The PDK used here is ASAP7 with modified .lib files: the timing, capacitance and power values were changed, while the .lef, .gds and wire RC files are unchanged. All results below are for the modified .lib, and differ from what the original PDK gives.

==> config.mk <==
export PLATFORM = asap7
export DESIGN_NAME = hex_keypad_scanner_flat
export DESIGN_NICKNAME = d
export VERILOG_FILES = /design/src/rtl/hex_keypad_scanner_pkg.sv /design/src/rtl/hex_keypad_scanner_if.sv /design/src/rtl/hex_keypad_scanner_column_driver.sv /design/src/rtl/hex_keypad_scanner.sv /design/src/flat_wrapper.sv
export SDC_FILE = /design/constraint.sdc
export NUM_CORES = 1
export LEC_CHECK = 0
export BUFFER_PORTS_ARGS = -buffer_cell BUFx2_ASAP7_75t_R
export CELL_PAD_IN_SITES_DETAIL_PLACEMENT = 1
export CELL_PAD_IN_SITES_GLOBAL_PLACEMENT = 2
export CORE_ASPECT_RATIO = 0.7
export CORE_UTILIZATION = 30
export CORNER = TC
export CTS_BUF_LIST = BUFx8_ASAP7_75t_R BUFx16f_ASAP7_75t_R
export DETAILED_ROUTE_END_ITERATION = 12
export HOLD_SLACK_MARGIN = 8.0
export PLACE_DENSITY = 0.65
export SLEW_MARGIN = 5
export SYNTH_ARGS = -nofsm -noshare
export SYNTH_HDL_FRONTEND = slang
export SYNTH_SLANG_ARGS = --single-unit
export TC_NLDM_LIB_FILES = /design/modified/asap7sc7p5t_AO_RVT_TT_nldm_211120.lib /design/modified/asap7sc7p5t_INVBUF_RVT_TT_nldm_220122.lib /design/modified/asap7sc7p5t_OA_RVT_TT_nldm_211120.lib /design/modified/asap7sc7p5t_SIMPLE_RVT_TT_nldm_211120.lib /design/modified/asap7sc7p5t_SEQ_RVT_TT_nldm_220123.lib
export TNS_END_PERCENT = 5
==> constraint.sdc <==
# times in ps, capacitances in fF
create_clock -name CLK -period 1190 [get_ports CLK]
set_input_delay 59.5 -clock CLK [delete_from_list [all_inputs] [get_ports CLK]]
set_output_delay 59.5 -clock CLK [all_outputs]
set_load 3 [all_outputs]
==> src/rtl/hex_keypad_scanner_pkg.sv <==
// Shared definitions for the hex keypad scanner.
//   KEY_ROWS / KEY_COLS : keypad matrix geometry (4x4)
//   KEY_CODE_W          : width of an emitted key code ({row[1:0], col[1:0]})
//   scan_state_t        : debounce FSM encoding, shared with the IO block and benches
//   sweep_kind_t        : classification of one full four-column sweep
//   sweep_result_t      : sweep classification plus the single-key code (zero unless ONE)
package hex_keypad_scanner_pkg;

  localparam int KEY_ROWS   = 4;
  localparam int KEY_COLS   = 4;
  localparam int KEY_CODE_W = 4;

  typedef enum logic [1:0] {
    ARMED     = 2'd0,
    CONFIRM   = 2'd1,
    HELD      = 2'd2,
    RELEASING = 2'd3
  } scan_state_t;

  typedef enum logic [1:0] {
    SW_NONE  = 2'd0,
    SW_ONE   = 2'd1,
    SW_MULTI = 2'd2
  } sweep_kind_t;

  typedef struct packed {
    sweep_kind_t             kind;
    logic [KEY_CODE_W-1:0]   code;
  } sweep_result_t;

  // Number of active-low (pressed) rows in one column sample.
  function automatic logic [2:0] count_low(input logic [KEY_ROWS-1:0] rows);
    logic [2:0] n;
    n = '0;
    for (int i = 0; i < KEY_ROWS; i++) begin
      if (!rows[i]) n = n + 3'd1;
    end
    return n;
  endfunction

  // Index of the lowest-numbered active-low row; only meaningful when exactly one is low.
  function automatic logic [1:0] first_low(input logic [KEY_ROWS-1:0] rows);
    logic [1:0] idx;
    idx = '0;
    for (int i = KEY_ROWS - 1; i >= 0; i--) begin
      if (!rows[i]) idx = 2'(i);
    end
    return idx;
  endfunction

endpackage

==> src/rtl/hex_keypad_scanner_if.sv <==
// Key hand-off bus between the keypad scanner (master) and the IO block (slave).
//   KEY_CODE  : code of the accepted key, {row[1:0], col[1:0]}
//   KEY_VALID : KEY_CODE holds a key not yet taken
//   KEY_ACK   : consumer takes the key
//   KEY_DOWN  : debounced key currently held
//   OVERFLOW  : sticky, a press was dropped while a key was pending
// Handshake: a transfer happens on every rising clock edge where KEY_VALID=1 and
// KEY_ACK=1. KEY_VALID rises only when a new key is accepted and, once high, stays high
// with KEY_CODE stable until that transfer edge (unless a new key is loaded on the very
// same edge). KEY_ACK while KEY_VALID=0 has no effect; there is no ready back-pressure on
// the scanner side, so a key accepted while one is still pending is dropped and flagged.
interface hex_keypad_scanner_if;
  import hex_keypad_scanner_pkg::*;

  logic [KEY_CODE_W-1:0] KEY_CODE;
  logic                  KEY_VALID;
  logic                  KEY_ACK;
  logic                  KEY_DOWN;
  logic                  OVERFLOW;

  modport master (
    output KEY_CODE,
    output KEY_VALID,
    output KEY_DOWN,
    output OVERFLOW,
    input  KEY_ACK
  );

  modport slave (
    input  KEY_CODE,
    input  KEY_VALID,
    input  KEY_DOWN,
    input  OVERFLOW,
    output KEY_ACK
  );
endinterface

==> src/rtl/hex_keypad_scanner_column_driver.sv <==
// Column strobe generator for the 4x4 keypad.
//   CLK, RESET_n : system clock, asynchronous active-low reset
//   col          : column strobes, exactly one bit low (1110 -> 1101 -> 1011 -> 0111)
//   col_idx      : index of the column currently strobed
//   sample       : high on the last dwell cycle of each column (rows are read then)
//   sweep_end    : high on the sample cycle of the last column (one sweep complete)
// DWELL must be at least 4 so the row returns have settled through the two-flop
// synchroniser before the sample cycle of each column.
module keypad_column_driver
  import hex_keypad_scanner_pkg::*;
#(
  parameter int DWELL = 48_000
) (
  input  logic                CLK,
  input  logic                RESET_n,
  output logic [KEY_COLS-1:0] col,
  output logic [1:0]          col_idx,
  output logic                sample,
  output logic                sweep_end
);

  localparam int DW = (DWELL > 1) ? $clog2(DWELL) : 1;
  localparam logic [DW-1:0] DWELL_LAST = DW'(DWELL - 1);

  logic [DW-1:0] dwell_cnt;

  // The strobe ring is registered so the column pins never glitch.
  always_ff @(posedge CLK or negedge RESET_n) begin
    if (!RESET_n) begin
      dwell_cnt <= '0;
      col_idx   <= '0;
      col       <= 4'b1110;
    end else if (dwell_cnt == DWELL_LAST) begin
      dwell_cnt <= '0;
      col_idx   <= col_idx + 2'd1;
      col       <= {col[KEY_COLS-2:0], col[KEY_COLS-1]};
    end else begin
      dwell_cnt <= dwell_cnt + DW'(1);
    end
  end

  assign sample    = (dwell_cnt == DWELL_LAST);
  assign sweep_end = sample && (col_idx == 2'd3);

endmodule

==> src/rtl/hex_keypad_scanner.sv <==
// Hex keypad scanner: scans a 4x4 keypad, debounces it over whole sweeps and hands one
// key code per press to the IO block.
//   CLK, RESET_n : system clock, asynchronous active-low reset
//   ROW          : row returns, active-low, asynchronous to CLK
//   COL          : column strobes, exactly one bit low
//   key_bus      : master side of the key hand-off bus (code/valid/ack/down/overflow)
//   dbg_state    : current debounce FSM state
// A sweep is classified NONE / ONE(code) / MULTI. The stable counter counts consecutive
// identical sweep results (saturating at DEBOUNCE_SCANS) and the FSM, evaluated once per
// sweep end using the count that includes the sweep just finished, accepts a press or a
// release once that count reaches DEBOUNCE_SCANS.
module hex_keypad_scanner
  import hex_keypad_scanner_pkg::*;
#(
  parameter int CLK_HZ         = 48_000_000,
  parameter int SCAN_HZ        = 1_000,
  parameter int DEBOUNCE_SCANS = 4
) (
  input  logic                 CLK,
  input  logic                 RESET_n,
  input  logic [KEY_ROWS-1:0]  ROW,
  output logic [KEY_COLS-1:0]  COL,
  hex_keypad_scanner_if.master key_bus,
  output scan_state_t          dbg_state
);

  localparam int DWELL = CLK_HZ / SCAN_HZ;
  localparam int SC_W  = $clog2(DEBOUNCE_SCANS + 1);
  localparam logic [SC_W-1:0] SC_MAX = SC_W'(DEBOUNCE_SCANS);

  // ---------------------------------------------------------------------------
  // Column scanning
  // ---------------------------------------------------------------------------
  logic [1:0] col_idx;
  logic       sample;
  logic       sweep_end;

  keypad_column_driver #(
    .DWELL (DWELL)
  ) u_col_drv (
    .CLK       (CLK),
    .RESET_n   (RESET_n),
    .col       (COL),
    .col_idx   (col_idx),
    .sample    (sample),
    .sweep_end (sweep_end)
  );

  // ---------------------------------------------------------------------------
  // Row synchroniser; idle (all ones) out of reset so nothing looks pressed.
  // ---------------------------------------------------------------------------
  logic [KEY_ROWS-1:0] row_meta;
  logic [KEY_ROWS-1:0] row_sync;

  always_ff @(posedge CLK or negedge RESET_n) begin
    if (!RESET_n) begin
      row_meta <= '1;
      row_sync <= '1;
    end else begin
      row_meta <= ROW;
      row_sync <= row_meta;
    end
  end

  // ---------------------------------------------------------------------------
  // Sweep accumulation. acc_lows counts low bits seen so far this sweep,
  // saturating at 2 since only 0 / 1 / many matters.
  // ---------------------------------------------------------------------------
  logic [1:0]            acc_lows;
  logic [KEY_CODE_W-1:0] acc_code;
  logic [2:0]            col_lows;
  logic [2:0]            tot_lows;
  logic [1:0]            new_lows;
  logic [KEY_CODE_W-1:0] new_code;
  sweep_result_t         cur_res;

  always_comb begin
    col_lows = count_low(row_sync);
    tot_lows = {1'b0, acc_lows} + col_lows;
    new_lows = (tot_lows >= 3'd2) ? 2'd2 : tot_lows[1:0];
    new_code = acc_code;
    if (acc_lows == 2'd0 && col_lows == 3'd1) begin
      new_code = {first_low(row_sync), col_idx};
    end
    // Result of the sweep ending this cycle (includes the current sample). The code
    // field is forced to zero unless ONE so results compare cleanly.
    cur_res.kind = SW_NONE;
    cur_res.code = '0;
    case (new_lows)
      2'd0:    cur_res.kind = SW_NONE;
      2'd1: begin
        cur_res.kind = SW_ONE;
        cur_res.code = new_code;
      end
      default: cur_res.kind = SW_MULTI;
    endcase
  end

  always_ff @(posedge CLK or negedge RESET_n) begin
    if (!RESET_n) begin
      acc_lows <= '0;
      acc_code <= '0;
    end else if (sample) begin
      if (sweep_end) begin
        acc_lows <= '0;
        acc_code <= '0;
      end else begin
        acc_lows <= new_lows;
        acc_code <= new_code;
      end
    end
  end

  // ---------------------------------------------------------------------------
  // Stable counter over consecutive identical sweep results.
  // ---------------------------------------------------------------------------
  sweep_result_t prev_res;
  logic [SC_W-1:0] sc_q;
  logic [SC_W-1:0] sc_next;

  always_comb begin
    if (cur_res == prev_res) begin
      sc_next = (sc_q == SC_MAX) ? sc_q : sc_q + SC_W'(1);
    end else begin
      sc_next = SC_W'(1);
    end
  end

  always_ff @(posedge CLK or negedge RESET_n) begin
    if (!RESET_n) begin
      prev_res <= '0;
      sc_q     <= '0;
    end else if (sweep_end) begin
      prev_res <= cur_res;
      sc_q     <= sc_next;
    end
  end

  // ---------------------------------------------------------------------------
  // Debounce FSM
  // ---------------------------------------------------------------------------
  scan_state_t           state_q;
  scan_state_t           state_d;
  logic [KEY_CODE_W-1:0] cand_q;
  logic [KEY_CODE_W-1:0] cand_d;
  logic                  emit;

  always_ff @(posedge CLK or negedge RESET_n) begin
    if (!RESET_n) begin
      state_q <= ARMED;
      cand_q  <= '0;
    end else begin
      state_q <= state_d;
      cand_q  <= cand_d;
    end
  end

  always_comb begin
    state_d = state_q;
    cand_d  = cand_q;
    emit    = 1'b0;
    if (sweep_end) begin
      case (state_q)
        ARMED: begin
          if (cur_res.kind == SW_ONE) begin
            state_d = CONFIRM;
            cand_d  = cur_res.code;
          end
        end
        CONFIRM: begin
          if (cur_res.kind == SW_ONE) begin
            if (cur_res.code != cand_q) begin
              // A different single key restarts the confirmation with it.
              cand_d = cur_res.code;
            end else if (sc_next == SC_MAX) begin
              state_d = HELD;
              emit    = 1'b1;
            end
          end else begin
            state_d = ARMED;
          end
        end
        HELD: begin
          // Rollover and extra keys are ignored until a clean release.
          if (cur_res.kind == SW_NONE) state_d = RELEASING;
        end
        RELEASING: begin
          if (cur_res.kind != SW_NONE) begin
            state_d = HELD;
          end else if (sc_next == SC_MAX) begin
            state_d = ARMED;
          end
        end
        default: state_d = ARMED;
      endcase
    end
  end

  // ---------------------------------------------------------------------------
  // Key hand-off. An ack on the same edge as an emit frees the slot first, so the
  // new key loads and OVERFLOW clears.
  // ---------------------------------------------------------------------------
  logic [KEY_CODE_W-1:0] key_code_q;
  logic                  key_valid_q;
  logic                  overflow_q;
  logic                  ack_take;

  assign ack_take = key_bus.KEY_ACK && key_valid_q;

  always_ff @(posedge CLK or negedge RESET_n) begin
    if (!RESET_n) begin
      key_code_q  <= '0;
      key_valid_q <= 1'b0;
      overflow_q  <= 1'b0;
    end else if (emit) begin
      if (!key_valid_q || ack_take) begin
        key_code_q  <= cand_q;
        key_valid_q <= 1'b1;
        overflow_q  <= 1'b0;
      end else begin
        overflow_q  <= 1'b1;
      end
    end else if (ack_take) begin
      key_valid_q <= 1'b0;
      overflow_q  <= 1'b0;
    end
  end

  assign key_bus.KEY_CODE  = key_code_q;
  assign key_bus.KEY_VALID = key_valid_q;
  assign key_bus.OVERFLOW  = overflow_q;
  assign key_bus.KEY_DOWN  = (state_q == HELD);
  assign dbg_state         = state_q;

endmodule

==> src/flat_wrapper.sv <==
// flat-port wrapper written by rule: the top's interface ports become plain ports
module hex_keypad_scanner_flat import hex_keypad_scanner_pkg::*;
#(
  parameter int CLK_HZ         = 48_000_000,
  parameter int SCAN_HZ        = 1_000,
  parameter int DEBOUNCE_SCANS = 4
)
  (CLK, RESET_n, ROW, COL, dbg_state, key_bus_KEY_CODE, key_bus_KEY_VALID, key_bus_KEY_DOWN, key_bus_OVERFLOW, key_bus_KEY_ACK);
  hex_keypad_scanner_if key_bus_i ();
  input  logic CLK;
  input  logic RESET_n;
  input  logic [KEY_ROWS-1:0] ROW;
  output logic [KEY_COLS-1:0] COL;
  output scan_state_t dbg_state;
  output wire logic [$bits(key_bus_i.KEY_CODE)-1:0] key_bus_KEY_CODE;
  output wire logic [$bits(key_bus_i.KEY_VALID)-1:0] key_bus_KEY_VALID;
  output wire logic [$bits(key_bus_i.KEY_DOWN)-1:0] key_bus_KEY_DOWN;
  output wire logic [$bits(key_bus_i.OVERFLOW)-1:0] key_bus_OVERFLOW;
  input wire logic [$bits(key_bus_i.KEY_ACK)-1:0] key_bus_KEY_ACK;
  assign key_bus_KEY_CODE = key_bus_i.KEY_CODE;
  assign key_bus_KEY_VALID = key_bus_i.KEY_VALID;
  assign key_bus_KEY_DOWN = key_bus_i.KEY_DOWN;
  assign key_bus_OVERFLOW = key_bus_i.OVERFLOW;
  assign key_bus_i.KEY_ACK = key_bus_KEY_ACK;
  hex_keypad_scanner #(.CLK_HZ(CLK_HZ), .SCAN_HZ(SCAN_HZ), .DEBOUNCE_SCANS(DEBOUNCE_SCANS)) u_core (.CLK(CLK), .RESET_n(RESET_n), .ROW(ROW), .COL(COL), .key_bus(key_bus_i), .dbg_state(dbg_state));
endmodule
==> asap7_excerpts/config.mk <==
# Some lines of asap7/config.mk
# A value set with ?= is a default, which the design's own settings replace.
export DONT_USE_CELLS          = *x1p*_ASAP7* *xp*_ASAP7*
export DONT_USE_CELLS          += SDF* ICG*
export PLACE_DENSITY ?= 0.60
export MIN_ROUTING_LAYER       ?= M2
export MIN_CLK_ROUTING_LAYER   ?= M4
export MAX_ROUTING_LAYER       ?= M7
==> asap7_excerpts/tech.lef <==
# Some lines of asap7/lef/asap7_tech_1x_201209.lef
LAYER M2
  TYPE ROUTING ;
  DIRECTION HORIZONTAL ;
  WIDTH 0.018 ;
  PITCH 0.045 0.036 ;
END M2
LAYER M3
  TYPE ROUTING ;
  DIRECTION VERTICAL ;
  PITCH 0.036 ;
  WIDTH 0.018 ;
END M3
LAYER M4
  TYPE ROUTING ;
  DIRECTION HORIZONTAL ;
  PITCH 0.048 ;
  WIDTH 0.024 ;
END M4
LAYER M5
  TYPE ROUTING ;
  DIRECTION VERTICAL ;
  PITCH 0.048 ;
  WIDTH 0.024 ;
END M5
LAYER M6
  TYPE ROUTING ;
  DIRECTION HORIZONTAL ;
  PITCH 0.064 ;
  WIDTH 0.032 ;
END M6
LAYER M7
  TYPE ROUTING ;
  DIRECTION VERTICAL ;
  PITCH 0.064 ;
  WIDTH 0.032 ;
  TYPE ROUTING ;
  DIRECTION VERTICAL ;
END M7
# Some lines of asap7/lef/asap7sc7p5t_28_R_1x_220121a.lef
SITE asap7sc7p5t
  CLASS CORE ;
  SIZE 0.054 BY 0.270 ;
END asap7sc7p5t
==> asap7_excerpts/setRC.tcl <==
# Some lines of asap7/setRC.tcl
# Resistance in kohm and capacitance in fF, per um of wire. Final timing uses extracted values instead.
set_layer_rc -layer M2 -resistance 4.62311E-02 -capacitance 1.84542E-01
set_layer_rc -layer M3 -resistance 3.63251E-02 -capacitance 1.53955E-01
set_layer_rc -layer M4 -resistance 2.03083E-02 -capacitance 1.89434E-01
set_layer_rc -layer M5 -resistance 1.93005E-02 -capacitance 1.71593E-01
set_layer_rc -layer M6 -resistance 1.18619E-02 -capacitance 1.76146E-01
set_layer_rc -layer M7 -resistance 1.25311E-02 -capacitance 1.47030E-01
set_wire_rc -signal -resistance 3.23151E-02 -capacitance 1.73323E-01
set_wire_rc -clock -resistance 5.13971E-02 -capacitance 1.44549E-01
==> asap7_excerpts/modified/cells.lib <==
/* Modified .lib (not the original ASAP7 values) */
/* An excerpt, not the whole library; the values are the modified ones that the flow read. Cells:
   for some kinds of gate, the type with the most instances after synthesis of run 1. Some cells of
   the worst setup path after synthesis of run 1 are included. Delay tables are given for some arcs
   of that path, cut to the rows and columns near its slews and loads. Where several tables fit an
   arc's edges, the slowest sets its delay; tables that set no delay on this path are left out. The
   other tables are samples, cut to their first index points. Units and nominal conditions, the same
   in each file, are given once. Other cells, attributes and tables are omitted. */
/* /design/modified/asap7sc7p5t_AO_RVT_TT_nldm_211120.lib (modified) */
library (asap7sc7p5t_AO_RVT_TT_nldm_211120) {
  delay_model : table_lookup;
  capacitive_load_unit (1,ff);
  leakage_power_unit : "1pW";
  time_unit : "1ps";
  voltage_unit : "1V";
  input_threshold_pct_fall : 50;
  input_threshold_pct_rise : 50;
  nom_voltage : 0.7;
  output_threshold_pct_fall : 50;
  output_threshold_pct_rise : 50;
  slew_lower_threshold_pct_fall : 10;
  slew_lower_threshold_pct_rise : 10;
  slew_upper_threshold_pct_fall : 90;
  slew_upper_threshold_pct_rise : 90;
  lu_table_template (delay_template_7x7_x1) {
    variable_1 : input_net_transition;
    variable_2 : total_output_net_capacitance;
  }
  cell (AO21x1_ASAP7_75t_R) {
    area : 0.08748;
    leakage_power () {
      value : 174.72;
    }
    pin (Y) {
      direction : output;
      function : "(A1 * A2) + (B)";
      timing () {
        related_pin : "A1";
        timing_sense : positive_unate;
        timing_type : combinational;
        cell_rise (delay_template_7x7_x1) {
          index_1 ("5, 10");
          index_2 ("0.72, 1.44");
          values ( \
            "16.3236, 19.5276", \
            "17.4083, 20.6107" \
          );
        }
      }
    }
    pin (A1) {
      direction : input;
      capacitance : 0.511543;
    }
    pin (A2) {
      direction : input;
      capacitance : 0.524418;
    }
    pin (B) {
      direction : input;
      capacitance : 0.525078;
    }
  }
}
/* /design/modified/asap7sc7p5t_INVBUF_RVT_TT_nldm_220122.lib (modified) */
library (asap7sc7p5t_INVBUF_RVT_TT_nldm_211120) {
  lu_table_template (delay_template_7x7_x1) {
    variable_1 : input_net_transition;
    variable_2 : total_output_net_capacitance;
  }
  cell (BUFx2_ASAP7_75t_R) {
    area : 0.0729;
    leakage_power () {
      value : 139.155;
    }
    pin (Y) {
      direction : output;
      function : "A";
      timing () {
        related_pin : "A";
        timing_sense : positive_unate;
        timing_type : combinational;
        cell_fall (delay_template_7x7_x1) {
          index_1 ("10, 20");
          index_2 ("2.88, 5.76");
          values ( \
            "30.4244, 37.3194", \
            "35.133, 41.9403" \
          );
        }
      }
    }
    pin (A) {
      direction : input;
      capacitance : 0.683877;
    }
  }
  cell (INVx1_ASAP7_75t_R) {
    area : 0.04374;
    leakage_power () {
      value : 76.7382;
    }
    pin (Y) {
      direction : output;
      function : "!A";
      timing () {
        related_pin : "A";
        timing_sense : negative_unate;
        timing_type : combinational;
        cell_rise (delay_template_7x7_x1) {
          index_1 ("5, 10");
          index_2 ("0.72, 1.44, 2.88");
          values ( \
            "8.01229, 11.4158, 18.0676", \
            "10.0913, 13.4744, 20.083" \
          );
        }
      }
    }
    pin (A) {
      direction : input;
      capacitance : 0.867899;
    }
  }
}
/* /design/modified/asap7sc7p5t_OA_RVT_TT_nldm_211120.lib (modified) */
library (asap7sc7p5t_OA_RVT_TT_nldm_211120) {
  lu_table_template (delay_template_7x7_x1) {
    variable_1 : input_net_transition;
    variable_2 : total_output_net_capacitance;
  }
  power_lut_template (power_template_7x7_x1) {
    variable_1 : input_transition_time;
    variable_2 : total_output_net_capacitance;
  }
  cell (OA21x2_ASAP7_75t_R) {
    area : 0.10206;
    leakage_power () {
      value : 282.737;
    }
    pin (Y) {
      direction : output;
      function : "(A1 * B) + (A2 * B)";
      timing () {
        related_pin : "A1";
        timing_sense : positive_unate;
        timing_type : combinational;
        cell_rise (delay_template_7x7_x1) {
          index_1 ("5, 10, 20");
          index_2 ("1.44, 2.88, 5.76");
          values ( \
            "27.7661, 32.6208, 41.0469", \
            "29.7681, 34.6195, 43.0352", \
            "34.1257, 38.9034, 47.3339" \
          );
        }
      }
      internal_power () {
        related_pin : "B";
        when : "(!A1 * A2)";
        rise_power (power_template_7x7_x1) {
          index_1 ("5, 10, 20");
          index_2 ("1.44, 2.88, 5.76");
          values ( \
            "0.14932, 0.156536, 0.163857", \
            "0.146137, 0.153135, 0.160643", \
            "0.142539, 0.145779, 0.153933" \
          );
        }
      }
    }
    pin (A1) {
      direction : input;
      capacitance : 0.582418;
    }
    pin (A2) {
      direction : input;
      capacitance : 0.614136;
    }
    pin (B) {
      direction : input;
      capacitance : 0.601287;
    }
  }
}
/* /design/modified/asap7sc7p5t_SIMPLE_RVT_TT_nldm_211120.lib (modified) */
library (asap7sc7p5t_SIMPLE_RVT_TT_nldm_211120) {
  lu_table_template (delay_template_7x7_x1) {
    variable_1 : input_net_transition;
    variable_2 : total_output_net_capacitance;
  }
  power_lut_template (power_template_7x7_x1) {
    variable_1 : input_transition_time;
    variable_2 : total_output_net_capacitance;
  }
  cell (AND2x2_ASAP7_75t_R) {
    area : 0.08748;
    leakage_power () {
      value : 164.765;
    }
    pin (Y) {
      direction : output;
      function : "(A * B)";
      timing () {
        related_pin : "B";
        timing_sense : positive_unate;
        timing_type : combinational;
        cell_rise (delay_template_7x7_x1) {
          index_1 ("10, 20");
          index_2 ("1.44, 2.88, 5.76");
          values ( \
            "21.2524, 24.8939, 31.2271", \
            "24.331, 27.9456, 34.2976" \
          );
        }
      }
    }
    pin (A) {
      direction : input;
      capacitance : 0.531659;
    }
    pin (B) {
      direction : input;
      capacitance : 0.578954;
    }
  }
  cell (MAJx2_ASAP7_75t_R) {
    area : 0.13122;
    leakage_power () {
      value : 210.406;
    }
    pin (Y) {
      direction : output;
      function : "(A * B) + (A * C) + (B * C)";
      timing () {
        related_pin : "A";
        timing_sense : positive_unate;
        timing_type : combinational;
        cell_rise (delay_template_7x7_x1) {
          index_1 ("5, 10");
          index_2 ("1.44, 2.88");
          values ( \
            "20.4981, 24.1354", \
            "21.8934, 25.5235" \
          );
        }
      }
    }
    pin (A) {
      direction : input;
      capacitance : 0.597618;
    }
    pin (B) {
      direction : input;
      capacitance : 1.12771;
    }
    pin (C) {
      direction : input;
      capacitance : 0.95901;
    }
  }
  cell (NAND2x1_ASAP7_75t_R) {
    area : 0.08748;
    leakage_power () {
      value : 121.343;
    }
    pin (Y) {
      direction : output;
      function : "(!A) + (!B)";
      timing () {
        related_pin : "A";
        timing_sense : negative_unate;
        timing_type : combinational;
        cell_rise (delay_template_7x7_x1) {
          index_1 ("5, 10");
          index_2 ("0.72, 1.44, 2.88");
          values ( \
            "12.9714, 16.6766, 23.9035", \
            "15.1156, 18.9425, 26.1453" \
          );
        }
      }
      internal_power () {
        related_pin : "B";
        rise_power (power_template_7x7_x1) {
          index_1 ("5, 10, 20");
          index_2 ("0.72, 1.44, 2.88");
          values ( \
            "0.155116, 0.161286, 0.166284", \
            "0.149014, 0.153848, 0.15944", \
            "0.142977, 0.146655, 0.152227" \
          );
        }
      }
    }
    pin (A) {
      direction : input;
      capacitance : 1.30704;
    }
    pin (B) {
      direction : input;
      capacitance : 1.30724;
    }
  }
  cell (NOR2x1_ASAP7_75t_R) {
    area : 0.08748;
    leakage_power () {
      value : 69.7534;
    }
    pin (Y) {
      direction : output;
      function : "(!A * !B)";
      timing () {
        related_pin : "A";
        timing_sense : negative_unate;
        timing_type : combinational;
        cell_rise (delay_template_7x7_x1) {
          index_1 ("5, 10");
          index_2 ("0.72, 1.44, 2.88");
          values ( \
            "9.4011, 12.243, 17.8417", \
            "10.9242, 13.7885, 19.4163" \
          );
        }
      }
    }
    pin (A) {
      direction : input;
      capacitance : 1.14155;
    }
    pin (B) {
      direction : input;
      capacitance : 1.15959;
    }
  }
  cell (OR3x1_ASAP7_75t_R) {
    area : 0.08748;
    leakage_power () {
      value : 156.083;
    }
    pin (Y) {
      direction : output;
      function : "(A) + (B) + (C)";
      timing () {
        related_pin : "B";
        timing_sense : positive_unate;
        timing_type : combinational;
        cell_fall (delay_template_7x7_x1) {
          index_1 ("10, 20, 40");
          index_2 ("1.44, 2.88");
          values ( \
            "46.3049, 54.8554", \
            "49.7566, 58.3021", \
            "56.2712, 64.8868" \
          );
        }
      }
    }
    pin (A) {
      direction : input;
      capacitance : 0.668405;
    }
    pin (B) {
      direction : input;
      capacitance : 0.62496;
    }
    pin (C) {
      direction : input;
      capacitance : 0.625283;
    }
  }
  cell (TIEHIx1_ASAP7_75t_R) {
    area : 0.04374;
    leakage_power () {
      value : 1.01713;
    }
    pin (H) {
      direction : output;
      function : "1";
    }
  }
  cell (XOR2x2_ASAP7_75t_R) {
    area : 0.16038;
    leakage_power () {
      value : 232.116;
    }
    pin (Y) {
      direction : output;
      function : "(A * !B) + (!A * B)";
      timing () {
        related_pin : "B";
        timing_sense : negative_unate;
        timing_type : combinational;
        when : "A";
        cell_rise (delay_template_7x7_x1) {
          index_1 ("20, 40");
          index_2 ("1.44, 2.88");
          values ( \
            "60.383, 66.4472", \
            "69.7851, 75.9546" \
          );
        }
      }
    }
    pin (A) {
      direction : input;
      capacitance : 1.27076;
    }
    pin (B) {
      direction : input;
      capacitance : 1.3414;
    }
  }
}
/* /design/modified/asap7sc7p5t_SEQ_RVT_TT_nldm_220123.lib (modified) */
library (asap7sc7p5t_SEQ_RVT_TT_nldm_220123) {
  lu_table_template (delay_template_7x7) {
    variable_1 : input_net_transition;
    variable_2 : total_output_net_capacitance;
  }
  power_lut_template (passive_power_template_7x1) {
    variable_1 : input_transition_time;
  }
  cell (DFFASRHQNx1_ASAP7_75t_R) {
    area : 0.37908;
    leakage_power () {
      value : 282.784;
    }
    pin (QN) {
      direction : output;
      function : "IQN";
      timing () {
        related_pin : "CLK";
        timing_sense : non_unate;
        timing_type : rising_edge;
        cell_fall (delay_template_7x7) {
          index_1 ("5, 10");
          index_2 ("1.44, 2.88, 5.76");
          values ( \
            "55.8077, 64.5275, 77.4195", \
            "57.4636, 66.1876, 79.0795" \
          );
        }
      }
    }
    pin (CLK) {
      direction : input;
      capacitance : 0.486044;
      internal_power () {
        when : "(!D * !RESETN * !SETN * !QN)";
        rise_power (passive_power_template_7x1) {
          index_1 ("5, 10");
          values ( \
            "0.259004, 0.256185" \
          );
        }
      }
    }
    pin (D) {
      direction : input;
      capacitance : 0.589763;
    }
    pin (RESETN) {
      direction : input;
      capacitance : 0.776779;
    }
    pin (SETN) {
      direction : input;
      capacitance : 1.13342;
    }
    ff (IQN,IQNN) {
      clear : "!SETN";
      clocked_on : "CLK";
      next_state : "!D";
      preset : "!RESETN";
    }
  }
}
The following results are with the modified .lib, not the original.
Use of the excerpt's cells after synthesis of run 1
Cells by type: DFFASRHQNx1 (count 57, total area 21.608 um^2); INVx1 (count 34, total area 1.487 um^2); OA21x2 (count 24, total area 2.449 um^2); NAND2x1 (count 24, total area 2.100 um^2); OR3x1 (count 21, total area 1.837 um^2); XOR2x2 (count 13, total area 2.085 um^2); NOR2x1 (count 13, total area 1.137 um^2); AND2x2 (count 11, total area 0.962 um^2); AO21x1 (count 8, total area 0.700 um^2); BUFx2 (count 7, total area 0.510 um^2); MAJx2 (count 2, total area 0.262 um^2); TIEHIx1 (count 1, total area 0.044 um^2); types not in the excerpt (23) (count 85, total area 10.396 um^2); total (count 300, total area 45.577 um^2).

Worst setup path after synthesis of run 1, arc by arc
Ideal clock, no wire load.

Path kind: register to register. Launch clock arrival: 0.0 ps.

Arcs: DFFASRHQNx1 (arc CLK->QN, edges rise->fall, input slew 0.0 ps, load 3.68 fF, arc delay 66.4 ps); OR3x2 (arc A->Y, edges fall->fall, input slew 41.5 ps, load 2.98 fF, arc delay 68.0 ps); OR2x6 (arc B->Y, edges fall->fall, input slew 29.0 ps, load 2.99 fF, arc delay 46.2 ps); OR3x2 (arc C->Y, edges fall->fall, input slew 17.0 ps, load 3.06 fF, arc delay 60.7 ps); OR3x1 (arc C->Y, edges fall->fall, input slew 29.3 ps, load 3.60 fF, arc delay 64.8 ps); OR3x1 (arc C->Y, edges fall->fall, input slew 44.7 ps, load 2.39 fF, arc delay 62.0 ps); OR2x2 (arc B->Y, edges fall->fall, input slew 33.9 ps, load 0.68 fF, arc delay 42.7 ps); BUFx2 (arc A->Y, edges fall->fall, input slew 13.4 ps, load 5.25 fF, arc delay 37.7 ps); OR3x1 (arc B->Y, edges fall->fall, input slew 28.8 ps, load 1.91 fF, arc delay 55.4 ps); XOR2x2 (arc B->Y, edges fall->rise, input slew 29.2 ps, load 0.58 fF, arc delay 61.1 ps); AND2x2 (arc B->Y, edges rise->rise, input slew 15.0 ps, load 0.59 fF, arc delay 20.6 ps).

Arrival time: 585.6 ps. Required time: 1171.9 ps. Slack: 586.3 ps.

The following results are with the modified .lib, not the original.
==> results of run 1 <==
==> worst register-to-register path, stage by stage (launching register included) <==
cell and delay [ps]:
DFFASRHQNx1 99, XOR2x2 96, AND3x1 34, AO31x2 34
OA211x2 51, XNOR2x2 65, OR4x1 77, OR5x1 105
OA21x2 52, AOI21x1 13
==> worst min path at each step <==
stage,from,end,slack [ps]
floorplan,RESET_n,u_core.row_meta[0]$_DFF_PN1_,34
global placement,u_core.row_meta[0]$_DFF_PN1_,u_core.row_sync[0]$_DFF_PN1_,49
detailed placement,u_core.row_meta[2]$_DFF_PN1_,u_core.row_sync[2]$_DFF_PN1_,49
CTS,ROW[2],u_core.row_meta[2]$_DFF_PN1_,10
global route,ROW[1],u_core.row_meta[1]$_DFF_PN1_,10
finish,ROW[1],u_core.row_meta[1]$_DFF_PN1_,13
==> metal layers <==
metal  routed length, microns  GRT usage, %
M7                          0             0
M6                          0             0
M5                         24          1.65
M4                         34          1.64
M3                        342          8.44
M2                        425          14.0
==> kinds of logic (layout without fill, tap and decap cells) <==
logic type      after synthesis  after routing  synth area share, %
compound gates               64             64                 16.3
other cells                   1             57               0.0960
xor+xnor                     24             24                 8.48
flops                        57             57                 47.4
simple gates                105            105                 21.3
fa+ha+maj                     2              2                0.576
buf+inv                      47             74                 5.79
==> cell usage after synthesis, drive strengths merged <==
library cell / number
OAI22: 5
OA211: 6
AND3: 7
OR5: 2
AO22: 3
OR2: 10
AO211: 1
BUF: 13
OR3: 23
AO31: 1
DFFASRHQN: 57
AO21: 8
AND5: 1
OA21: 24
XNOR2: 11
NOR2: 13
NAND2: 24
XOR2: 13
NAND3: 2
INV: 34
TIEHI: 1
MAJ: 2
AOI21: 7
AO221: 1
AND4: 1
OR4: 11
OAI21: 7
AND2: 11
OA31: 1
==> per-stage QoR <==
step | setup WS (ps) | cell area, sq um | instances | hold slack [ps]
floorplan | 586 | 48.0 | 356 | 33.9
global placement | 554 | 50.5 | 437 | 48.7
detailed placement | 546 | 50.5 | 437 | 49.0
CTS | 546 | 53.1 | 457 | 10.2
global route | 528 | 53.1 | 457 | 9.64
finish | 546 | 53.1 | 457 | 12.6
==> what timing repair did <==
action | CTS | global route
hold buffers | 4 | 0
setup buffers | 0 | 0
endpoints found under the setup margin | 0 | 0
endpoints found under the hold margin | 4 | 0
==> sequential cells by signal (all words and copies together) (netlist names) <==
name                        cells
u_core.u_col_drv.dwell_cnt     16
u_core.prev_res                 6
u_core.acc_code                 4
u_core.cand_q                   4
u_core.key_bus.KEY_CODE         4
u_core.row_meta                 4
u_core.row_sync                 4
u_core.u_col_drv.col            4
u_core.sc_q                     3
u_core.acc_lows                 2
u_core.dbg_state                2
u_core.u_col_drv.col_idx        2
u_core.key_bus.KEY_VALID        1
u_core.key_bus.OVERFLOW         1
==> power by group through the flow <==
stage | clock network (W) | registers (W) | logic (W)
CTS | 0.0000598 | 0.0000347 | 0.00000925
global route | 0.0000620 | 0.0000348 | 0.00000986
detailed placement | 0 | 0.0000358 | 0.00000899
global placement | 0 | 0.0000358 | 0.00000900
finish | 0.0000587 | 0.0000347 | 0.00000918
floorplan | 0 | 0.0000351 | 0.00000755
==> final cells by class <==
cell class	instances	area (sq um)
fillers	865	93.7
tie cells	57	2.49
inverters	34	1.49
clock inverters	6	0.379
flip-flops and latches	57	21.6
repair buffers	24	1.76
well taps	74	2.16
clock buffers	10	1.90
multi-input cells	195	21.3
==> impl_summary.log, run 1 <==
[metrics] status: finished, final reports clean
[metrics] post-layout power: 0.000103 W
[metrics] Avg WL per Cell: between 1.5 and 2 microns
[metrics] starting DRC count in detailed routing: 43
[metrics] DRC violation count after routing: 0
[metrics] final-layout setup total negative slack: 0 ps
[metrics] wire length after detailed routing: roughly 830 microns
[metrics] number of standard cells after synthesis: 300
[metrics] reg-to-reg slack, setup: roughly 550 ps
[metrics] grt ovf: 0
[metrics] Total Nets Final: 385
[metrics] measured slew at the worst slew-check pin: 255 ps
[metrics] top cells by area, synth: DFFASRHQNx1, OA21x2, NAND2x1
[metrics] total vias in the final route: approximately 2900
[metrics] library cell contributing the largest single delay on the critical path: OR5x1
[metrics] IO Port Bufs: 19
[metrics] highest ir drop seen on vdd: 0.800 mV
[metrics] ratio of cells with drive above 1 in the final layout: 31.9%
[metrics] max-slew violation total from the final report: 0
[metrics] Top delay family on crit path: simple AND/OR/NAND/NOR gates
[metrics] worst max-slew margin expressed relative to the limit: roughly a fifth
[metrics] number of cells on the worst hold path: 2
[metrics] Vert. Die Dim: 12.3 microns
[metrics] Top-Level Pins: 20
[metrics] internal portion of total power: ~0.000069 W
[metrics] critical path cell sequence: XOR2x2, AND3x1, AO31x2, OA211x2, XNOR2x2, OR4x1, OR5x1, OA21x2, AOI21x1
[metrics] Cell Pwr Density: 1930 mW/mm^2
[metrics] switching power total: 0.0000336 W
[metrics] flops & latches, synth: 57
[metrics] share of the yosys chip area belonging to registers: 47.4%
[metrics] number of logic stages on the critical path including buffering: 9
[metrics] antenna fix cells: 0
[metrics] first-pass GRT wire length: 1380 microns
[metrics] average instance area after synthesis: 0.152 sq um
[metrics] final core occ: between 30% and 40%
[metrics] Global Route Usage Sum: ~5.2%
[metrics] proportion of power drawn by combinational gates: a little under 9%
[metrics] count of standard-cell rows: 37
[metrics] unrepaired setup endpoints after global routing: false
[metrics] achievable clock frequency: 1550 MHz
[metrics] Worst Setup End Kind: flop
[metrics] Placer Congestion: roughly 0.54
[metrics] kind of critical path: reg -> reg
[metrics] clock root cell: BUFx8
[metrics] post-CTS sizing: 0
[metrics] Tmin final: around 640 ps
[metrics] Net Sw Frac: 32.7%
[metrics] Reg-to-Reg Start: u_core.row_sync[0]$_DFF_PN1_
[metrics] crit path capture: u_core.key_bus.KEY_CODE[3]$_DFFE_PN0P_
[metrics] number of buffers and inverters on the critical path: 0
[metrics] critical path launch point: u_core.row_sync[0]$_DFF_PN1_
[metrics] sequential fraction of design power: 33.8%
[metrics] Horiz. Die Dim: 16.7 microns
[metrics] Required @ worst endpoint: 1246 ps
[metrics] initial core utilization: 31.1%
[metrics] die area: a little over 200 sq um
[metrics] half-perimeter wire length of the detailed placement result: approximately 600 microns
[metrics] largest stage delay on the critical path: 104 ps
[metrics] Clock Skew: around 4.3 ps
[metrics] yosys warns: 1
[metrics] number of buffers inserted during clock tree synthesis: 9
[metrics] post-synthesis instance area: approximately 46 sq um
[metrics] growth of design area from synthesis to finish: 16.4%
[metrics] Worst EP arrival: 701 ps
[metrics] number of sinks handled by clock tree synthesis: between 50 and 60
[metrics] cell type with the highest aggregate area in the netlist: DFFASRHQNx1
[metrics] maximum number of pins on one net before global-route repair: 33
[metrics] final worst path period share: 54.1%
[metrics] Core Region: roughly 150 sq um
[metrics] setup-violating endpoint count in the final report: 0
[metrics] number of distinct standard cells referenced by the synthesized netlist: 35
[metrics] DR vias/cell: 6.30
[metrics] Fin. Hold Viols: 0
[metrics] Initial DRT Pass Iterations: 2
[metrics] H-tree depth: 3
[metrics] worst reg2reg endpoint: u_core.key_bus.KEY_CODE[3]$_DFFE_PN0P_
[metrics] most used cells in the layout excluding fill and tap cells: DFFASRHQNx1, TIEHIx1, INVx1, NAND2x1, OA21x2
[metrics] clock tree from TritonCTS: done
[metrics] post-route antenna net violation count: 0
[metrics] worst min-delay path category: in -> reg
[metrics] highest fanout seen on the critical path: 11
[metrics] clock tree buffer depth: 2
[metrics] area fraction of the dominant cell type after synthesis: 47.4%
[metrics] clock network power share: between 50 and 60%
[metrics] Reg clk slew, reported paths: 21 ps
[metrics] via count of the first global-routing pass: 2699
[metrics] critical path launch point type: flop
[metrics] insertion delay to the later sink of the worst-skew pair: 75 ps
[metrics] number of cells on the worst reg-to-reg path: 9
[metrics] max capacitance violation total: 0
[metrics] Leak Pwr: slightly below 50 nW
Note: power is estimated with default switching activity, not from simulation.
==> run 2, diff against run 1 <==
- clock period: 1190 -> 660 ps (I/O delays scaled with it)
The following results are with the modified .lib, not the original.
==> impl_summary.log, run 2 (synthesis results as in run 1) <==
[metrics] DR vias/cell: 6.26 (-0.53%)
[metrics] initial core utilization: 31.1% (unchanged)
[metrics] Worst Setup End Kind: flop
[metrics] IO Port Bufs: 19 (unchanged)
[metrics] worst reg2reg endpoint: u_core.key_bus.KEY_CODE[3]$_DFFE_PN0P_
[metrics] antenna fix cells: 0 (unchanged)
[metrics] worst min-delay path category: in -> reg
[metrics] first-pass GRT wire length: 1420 microns (+2.9%)
[metrics] GRT busiest layer: M2
[metrics] Worst EP arrival: 677 ps (-23 ps)
[metrics] Tmin final: 621 ps (-23.7 ps)
[metrics] growth of design area from synthesis to finish: 17.9%
[metrics] grt ovf: 0 (unchanged)
[metrics] Core Region: 147 sq um (unchanged)
[metrics] DRC violation count after routing: 0 (unchanged)
[metrics] half-perimeter wire length of the detailed placement result: 616 microns (+2.7%)
[metrics] critical path launch point type: flop
[metrics] M4 layer usage reported by global route: 1.74% (+0.094 points)
[metrics] global-route M3 utilization: 8.86% (+0.42 points)
[metrics] library cell contributing the largest single delay on the critical path: DFFASRHQNx1
[metrics] ratio of cells with drive above 1 in the final layout: 33.4% (+1.6 points)
[metrics] largest register by flop count: u_core.u_col_drv.dwell_cnt
[metrics] number of buffers and inverters on the critical path: 0 (unchanged)
[metrics] status: finished, final reports clean
[metrics] Worst Hold Slack: 9.48 ps (-3.17 ps)
[metrics] unrepaired setup endpoints after global routing: false
[metrics] number of cells on the worst reg-to-reg path: 9 (unchanged)
[metrics] reg-to-reg slack, setup: 39 ps (-506 ps)
[metrics] largest stage delay on the critical path: 99 ps (-6 ps)
[metrics] Clock Skew: 4.44 ps (+0.182 ps)
[metrics] measured slew at the worst slew-check pin: 169 ps (-85.1 ps)
[metrics] M2 Use GR: 14.4% (+0.40 points)
[metrics] starting DRC count in detailed routing: 52 (+21%)
[metrics] Largest register FFs: 16 (unchanged)
[metrics] number of sinks handled by clock tree synthesis: 57 (unchanged)
[metrics] Reg clk slew, reported paths: 20 ps (about the same)
[metrics] kind of critical path: reg -> reg
[metrics] final-layout setup total negative slack: 0 ps (unchanged)
[metrics] Fin. Hold Viols: 0 (unchanged)
[metrics] max capacitance violation total: 0 (unchanged)
[metrics] setup-violating endpoint count in the final report: 0 (unchanged)
[metrics] wire length after detailed routing: 852 microns (+3.1%)
[metrics] clock root cell: BUFx8
[metrics] final worst path period share: 94.0% (+40 points)
[metrics] H-tree depth: 3 (unchanged)
[metrics] Post-CTS Repair Setup Buffers: 0 (unchanged)
[metrics] maximum number of pins on one net before global-route repair: 35 (+6.1%)
[metrics] number of cells on the worst hold path: 3 (+1)
[metrics] Required @ worst endpoint: 717 ps (-530 ps)
[metrics] Initial DRT Pass Iterations: 2 (unchanged)
[metrics] Top delay family on crit path: simple AND/OR/NAND/NOR gates
[metrics] achievable clock frequency: 1610 MHz (+3.8%)
[metrics] Total Nets Final: 397 (+3.1%)
[metrics] Regs by FF count: u_core.u_col_drv.dwell_cnt: 16 flops, u_core.prev_res: 6 flops
[metrics] number of buffers inserted during clock tree synthesis: 9 (unchanged)
[metrics] Placer Congestion: 0.534 (-1.5%)
[metrics] Reg-to-Reg Start: u_core.row_sync[0]$_DFF_PN1_
[metrics] critical path cell sequence: XOR2x2, NAND3x1, OA31x2, NOR2x1, XNOR2x2, OR4x1, OR5x1, OA21x2, AOI21x1
[metrics] Leak Pwr: 50.3 nW (+2.2%)
[metrics] highest fanout seen on the critical path: 11 (unchanged)
[metrics] Global Route Usage Sum: 5.38% (+0.19 points)
[metrics] clock tree from TritonCTS: done
[metrics] post-route antenna net violation count: 0 (unchanged)
[metrics] highest ir drop seen on vdd: 0.836 mV (+4.5%)
[metrics] Avg WL per Cell: 1.82 microns (+0.51%)
[metrics] max-slew violation total from the final report: 0 (unchanged)
[metrics] clock tree buffer depth: 2 (unchanged)
[metrics] fillcell total: 851 (-1.6%)
[metrics] area taken by multi-input logic gates: 21.3 sq um (unchanged)
[metrics] Horiz. Die Dim: 16.7 microns (unchanged)
[metrics] Top-Level Pins: 20 (unchanged)
[metrics] total vias in the final route: 2938 (+2.1%)
[metrics] final core occ: 36.6% (+0.45 points)
[metrics] count of standard-cell rows: 37 (unchanged)
[metrics] worst max-slew margin expressed relative to the limit: 47.1% (+27 points)
[metrics] Vert. Die Dim: 12.3 microns (unchanged)
[metrics] Hold Startpoint: ROW[2]
[metrics] insertion delay to the later sink of the worst-skew pair: 75 ps (about the same)
[metrics] Seq. cell area: 21.6 sq um (unchanged)
[metrics] worst-case hold path end point: u_core.row_meta[2]$_DFF_PN1_
[metrics] Cell Pwr Density: 3210 mW/mm^2 (+66%)
[metrics] most used cells in the layout excluding fill and tap cells: DFFASRHQNx1, TIEHIx1, INVx1, BUFx2
[metrics] via count of the first global-routing pass: 2819 (+4.4%)
[metrics] die area: 206 sq um (unchanged)
run 2: changes by cell type in the layout (fill, tap and decap cells not counted):
cell | before | now
BUFx16f | 1 | 0
BUFx2 | 23 | 29
BUFx3 | 1 | 7
INVx1 | 34 | 36
INVx3 | 2 | 1
run 2: through the flow:
stage	instances	total power, W	setup slack [ps]	cell area, sq um
after floorplan	356	0.0000769	56.3	48.0
after global placement	443	0.0000810	41.5	51.0
after detailed placement	443	0.0000810	35.4	51.0
after CTS	469	0.000175	38.1	53.7
after global routing	469	0.000179	17.9	53.7
final	469	0.000172	39.5	53.7
run 2: worst max path at each step:
stage / start / endpoint / slack, ps / depth (start not counted)
floorplan: u_core.u_col_drv.dwell_cnt[0]$_DFF_PN0_ / u_core.u_col_drv.dwell_cnt[15]$_DFF_PN0_ / 56 / 10
global placement: u_core.row_sync[0]$_DFF_PN1_ / u_core.key_bus.KEY_CODE[2]$_DFFE_PN0P_ / 42 / 9
detailed placement: u_core.row_sync[0]$_DFF_PN1_ / u_core.key_bus.KEY_CODE[3]$_DFFE_PN0P_ / 35 / 9
CTS: u_core.row_sync[0]$_DFF_PN1_ / u_core.key_bus.KEY_CODE[3]$_DFFE_PN0P_ / 38 / 9
global route: u_core.row_sync[0]$_DFF_PN1_ / u_core.key_bus.KEY_CODE[3]$_DFFE_PN0P_ / 18 / 9
finish: u_core.row_sync[0]$_DFF_PN1_ / u_core.key_bus.KEY_CODE[3]$_DFFE_PN0P_ / 39 / 9
run 2: repair_timing:
action                     4_1_cts  5_1_grt
resized for setup                0        0
hold buffers                    10        0
setup endpoints to repair        0        0
hold endpoints to repair        18        0
run 2: power breakdown:
part	total, W	internal, W	switching [W]
Sequential	0.0000627	0.0000612	0.00000151
Combinational	0.0000175	0.00000576	0.0000117
Clock	0.0000923	0.0000480	0.0000443
run 2: per-layer routing:
layer | wire, microns | vias up
M1 | - | 1126
M2 | 418 | 1690
M3 | 364 | 93
M4 | 44 | 29
M5 | 24 | 0
M6 | 0 | 0
M7 | 0 | -
run 2: final cells by class:
class | count | area share (%)
clock buffers | 9 | 2.93
multi-input cells | 195 | 39.6
flip-flops and latches | 57 | 40.2
well taps | 74 | 4.02
tie cells | 57 | 4.64
clock inverters | 7 | 0.733
repair buffers | 36 | 5.07
inverters | 34 | 2.77
run 2: worst register-to-register path, delay by kind of cell (launching register included):
| family | cells | stage delay [ps] |
|---|---|---|
| and+or+nand+nor | 4 | 214 |
| xor gates and xnor gates | 2 | 164 |
| AOI/OAI and AO/OA | 3 | 127 |
| DFF | 1 | 99 |
==> run 3, diff against run 2 <==
- CORE_UTILIZATION: 30 -> 43
- PLACE_DENSITY: 0.65 -> 0.86
- SLEW_MARGIN: 5 -> default
The following results are with the modified .lib, not the original.
==> impl_summary.log, run 3 (synthesis results as in run 1) <==
[metrics] status: finished, final reports clean
[metrics] area taken by multi-input logic gates: 21.3 sq um (unchanged)
[metrics] final worst path period share: 94.5% (+0.52 points)
[metrics] Avg WL per Cell: 1.82 microns (+0.39%)
[metrics] PnR worst setup slack: 36.0 ps (-3.45 ps)
[metrics] Seq. cell area: 21.6 sq um (unchanged)
[metrics] first-pass GRT wire length: 1350 microns (-4.5%)
[metrics] Global Route Usage Sum: 7.09% (+1.7 points)
[metrics] most used cells in the layout excluding fill and tap cells: DFFASRHQNx1, TIEHIx1, INVx1, BUFx2
[metrics] post-route antenna net violation count: 0 (unchanged)
[metrics] count of standard-cell rows: 31 (-16%)
[metrics] Initial DRT Pass Iterations: 4 (+2)
[metrics] Required @ worst endpoint: 715 ps (-2 ps)
[metrics] Clock Skew: 3.86 ps (-0.578 ps)
[metrics] Cell Pwr Density: 3190 mW/mm^2 (-0.67%)
[metrics] number of buffers and inverters on the critical path: 0 (unchanged)
[metrics] Hold Startpoint: ROW[1]
[metrics] pre-CTS setup slack: 39.6 ps (+4.13 ps)
[metrics] ratio of cells with drive above 1 in the final layout: 32.7% (-0.76 points)
[metrics] achievable clock frequency: 1600 MHz (-0.55%)
[metrics] Total Nets Final: 395 (-0.50%)
[metrics] wire length after detailed routing: 828 microns (-2.8%)
[metrics] reg-to-reg slack, setup: 36 ps (-3 ps)
[metrics] Leak Pwr: 49.7 nW (-1.1%)
[metrics] insertion delay to the later sink of the worst-skew pair: 74 ps (-2 ps)
[metrics] DRC violation count after routing: 0 (unchanged)
[metrics] highest ir drop seen on vdd: 1.28 mV (+53%)
[metrics] starting DRC count in detailed routing: 65 (+25%)
[metrics] unrepaired setup endpoints after global routing: false
[metrics] Tmin final: 624 ps (+3.45 ps)
[metrics] worst min-delay path category: in -> reg
[metrics] DR vias/cell: 6.61 (+5.5%)
[metrics] number of cells on the worst hold path: 3 (unchanged)
[metrics] critical path launch point: u_core.row_sync[0]$_DFF_PN1_
[metrics] routed length on M2: 360 microns (-14%)
[metrics] critical path cell sequence: XOR2x2, AND3x1, AO31x2, OA211x2, XNOR2x2, OR4x1, OR5x1, OA21x2, AOI21x1
[metrics] Top delay family on crit path: simple AND/OR/NAND/NOR gates
[metrics] max capacitance violation total: 0 (unchanged)
[metrics] library cell contributing the largest single delay on the critical path: OR5x1
[metrics] Core Region: 103 sq um (-30%)
[metrics] total vias in the final route: 3001 (+2.1%)
[metrics] measured slew at the worst slew-check pin: 186 ps (+17.1 ps)
[metrics] worst max-slew margin expressed relative to the limit: 41.7% (-5.3 points)
[metrics] Worst Setup End Kind: flop
[metrics] Regs by FF count: u_core.u_col_drv.dwell_cnt: 16 flops, u_core.prev_res: 6 flops
[metrics] Post-CTS Repair Setup Buffers: 0 (unchanged)
[metrics] largest register by flop count: u_core.u_col_drv.dwell_cnt
[metrics] clock tree buffer depth: 2 (unchanged)
[metrics] number of buffers inserted during clock tree synthesis: 9 (unchanged)
[metrics] setup-violating endpoint count in the final report: 0 (unchanged)
[metrics] die area: 152 sq um (-26%)
[metrics] M4 Wirelength: 53 microns (+20%)
[metrics] M3 wire len: 392 microns (+7.7%)
[metrics] Reg-to-Reg Start: u_core.row_sync[0]$_DFF_PN1_
[metrics] antenna fix cells: 0 (unchanged)
[metrics] worst reg2reg endpoint: u_core.key_bus.KEY_CODE[1]$_DFFE_PN0P_
[metrics] Top-Level Pins: 20 (unchanged)
[metrics] initial core utilization: 44.4% (+13 points)
[metrics] grt ovf: 0 (unchanged)
[metrics] kind of critical path: reg -> reg
[metrics] critical path launch point type: flop
[metrics] growth of design area from synthesis to finish: 16.5%
[metrics] H-tree depth: 3 (unchanged)
[metrics] Vert. Die Dim: 10.6 microns (-14%)
[metrics] Largest register FFs: 16 (unchanged)
[metrics] final-layout setup total negative slack: 0 ps (unchanged)
[metrics] largest stage delay on the critical path: 101 ps (+2 ps)
[metrics] Reg clk slew, reported paths: 18 ps (about the same)
[metrics] Horiz. Die Dim: 14.3 microns (-15%)
[metrics] Worst EP arrival: 679 ps (about the same)
[metrics] worst-case hold path end point: u_core.row_meta[1]$_DFF_PN1_
[metrics] highest fanout seen on the critical path: 11 (unchanged)
[metrics] half-perimeter wire length of the detailed placement result: 616 microns (about the same)
[metrics] IO Port Bufs: 19 (unchanged)
[metrics] number of sinks handled by clock tree synthesis: 57 (unchanged)
[metrics] fillcell total: 701 (-18%)
[metrics] post-layout power: 0.000169 W (-1.8%)
[metrics] Fin. Hold Viols: 0 (unchanged)
[metrics] max-slew violation total from the final report: 0 (unchanged)
[metrics] clock tree from TritonCTS: done
[metrics] Placer Congestion: 0.527 (-1.3%)
[metrics] number of cells on the worst reg-to-reg path: 9 (unchanged)
[metrics] clock root cell: BUFx8
[metrics] via count of the first global-routing pass: 2803 (-0.57%)
[metrics] maximum number of pins on one net before global-route repair: 32 (-8.6%)
[run 3: worst max path at each step]
stage / endpoint / depth (start not counted)
final: u_core.key_bus.KEY_CODE[1]$_DFFE_PN0P_ / 9
after CTS: u_core.key_bus.KEY_CODE[1]$_DFFE_PN0P_ / 9
after global routing: u_core.key_bus.KEY_CODE[1]$_DFFE_PN0P_ / 9
after global placement: u_core.key_bus.KEY_CODE[3]$_DFFE_PN0P_ / 9
after detailed placement: u_core.key_bus.KEY_CODE[1]$_DFFE_PN0P_ / 9
after floorplan: u_core.u_col_drv.dwell_cnt[15]$_DFF_PN0_ / 10
[run 3: what timing repair did]
action	CTS	global route
hold endpoints to repair	23	0
resized for setup	0	0
hold buffers	10	0
[run 3: area by class of cell]
cell class	instances	area share [%]
multi-input cells	195	40.1
tie cells	57	4.69
flip-flops and latches	57	40.7
well taps	62	3.40
inverters	34	2.80
clock inverters	6	0.576
clock buffers	9	2.96
repair buffers	34	4.80
[run 3: tightest hold or removal path, cell delays in order]
cell and delay (ps):
BUFx2 20, BUFx2 23, BUFx2 24
[run 3: per-stage QoR]
| step | util (%) | std cells | area, sq um | hold slack, ps |
|---|---|---|---|---|
| after floorplan | - | 356 | 48.0 | 7.40 |
| after global placement | 49.2 | 429 | 50.5 | 43.8 |
| after detailed placement | 49.2 | 429 | 50.5 | 44.1 |
| after CTS | 51.8 | 454 | 53.1 | 9.15 |
| after global routing | 51.8 | 454 | 53.1 | 8.69 |
| final | 51.8 | 454 | 53.1 | 12.3 |
[run 3: routing by layer]
layer | share of wire (%) | global-route usage, %
M4 | 6.4 | 2.52
M3 | 47 | 13.0
M5 | 2.5 | 2.25
M7 | 0 | 0
M2 | 43 | 17.1
M6 | 0 | 0
[run 3: power breakdown]
part           internal [W]  leakage (nW)  switching [W]  total (W)
combinational    0.00000576          38.6      0.0000117  0.0000175
clock             0.0000473          2.54      0.0000418  0.0000891
sequential        0.0000613          8.62     0.00000151  0.0000628
total              0.000114          49.7      0.0000550   0.000169
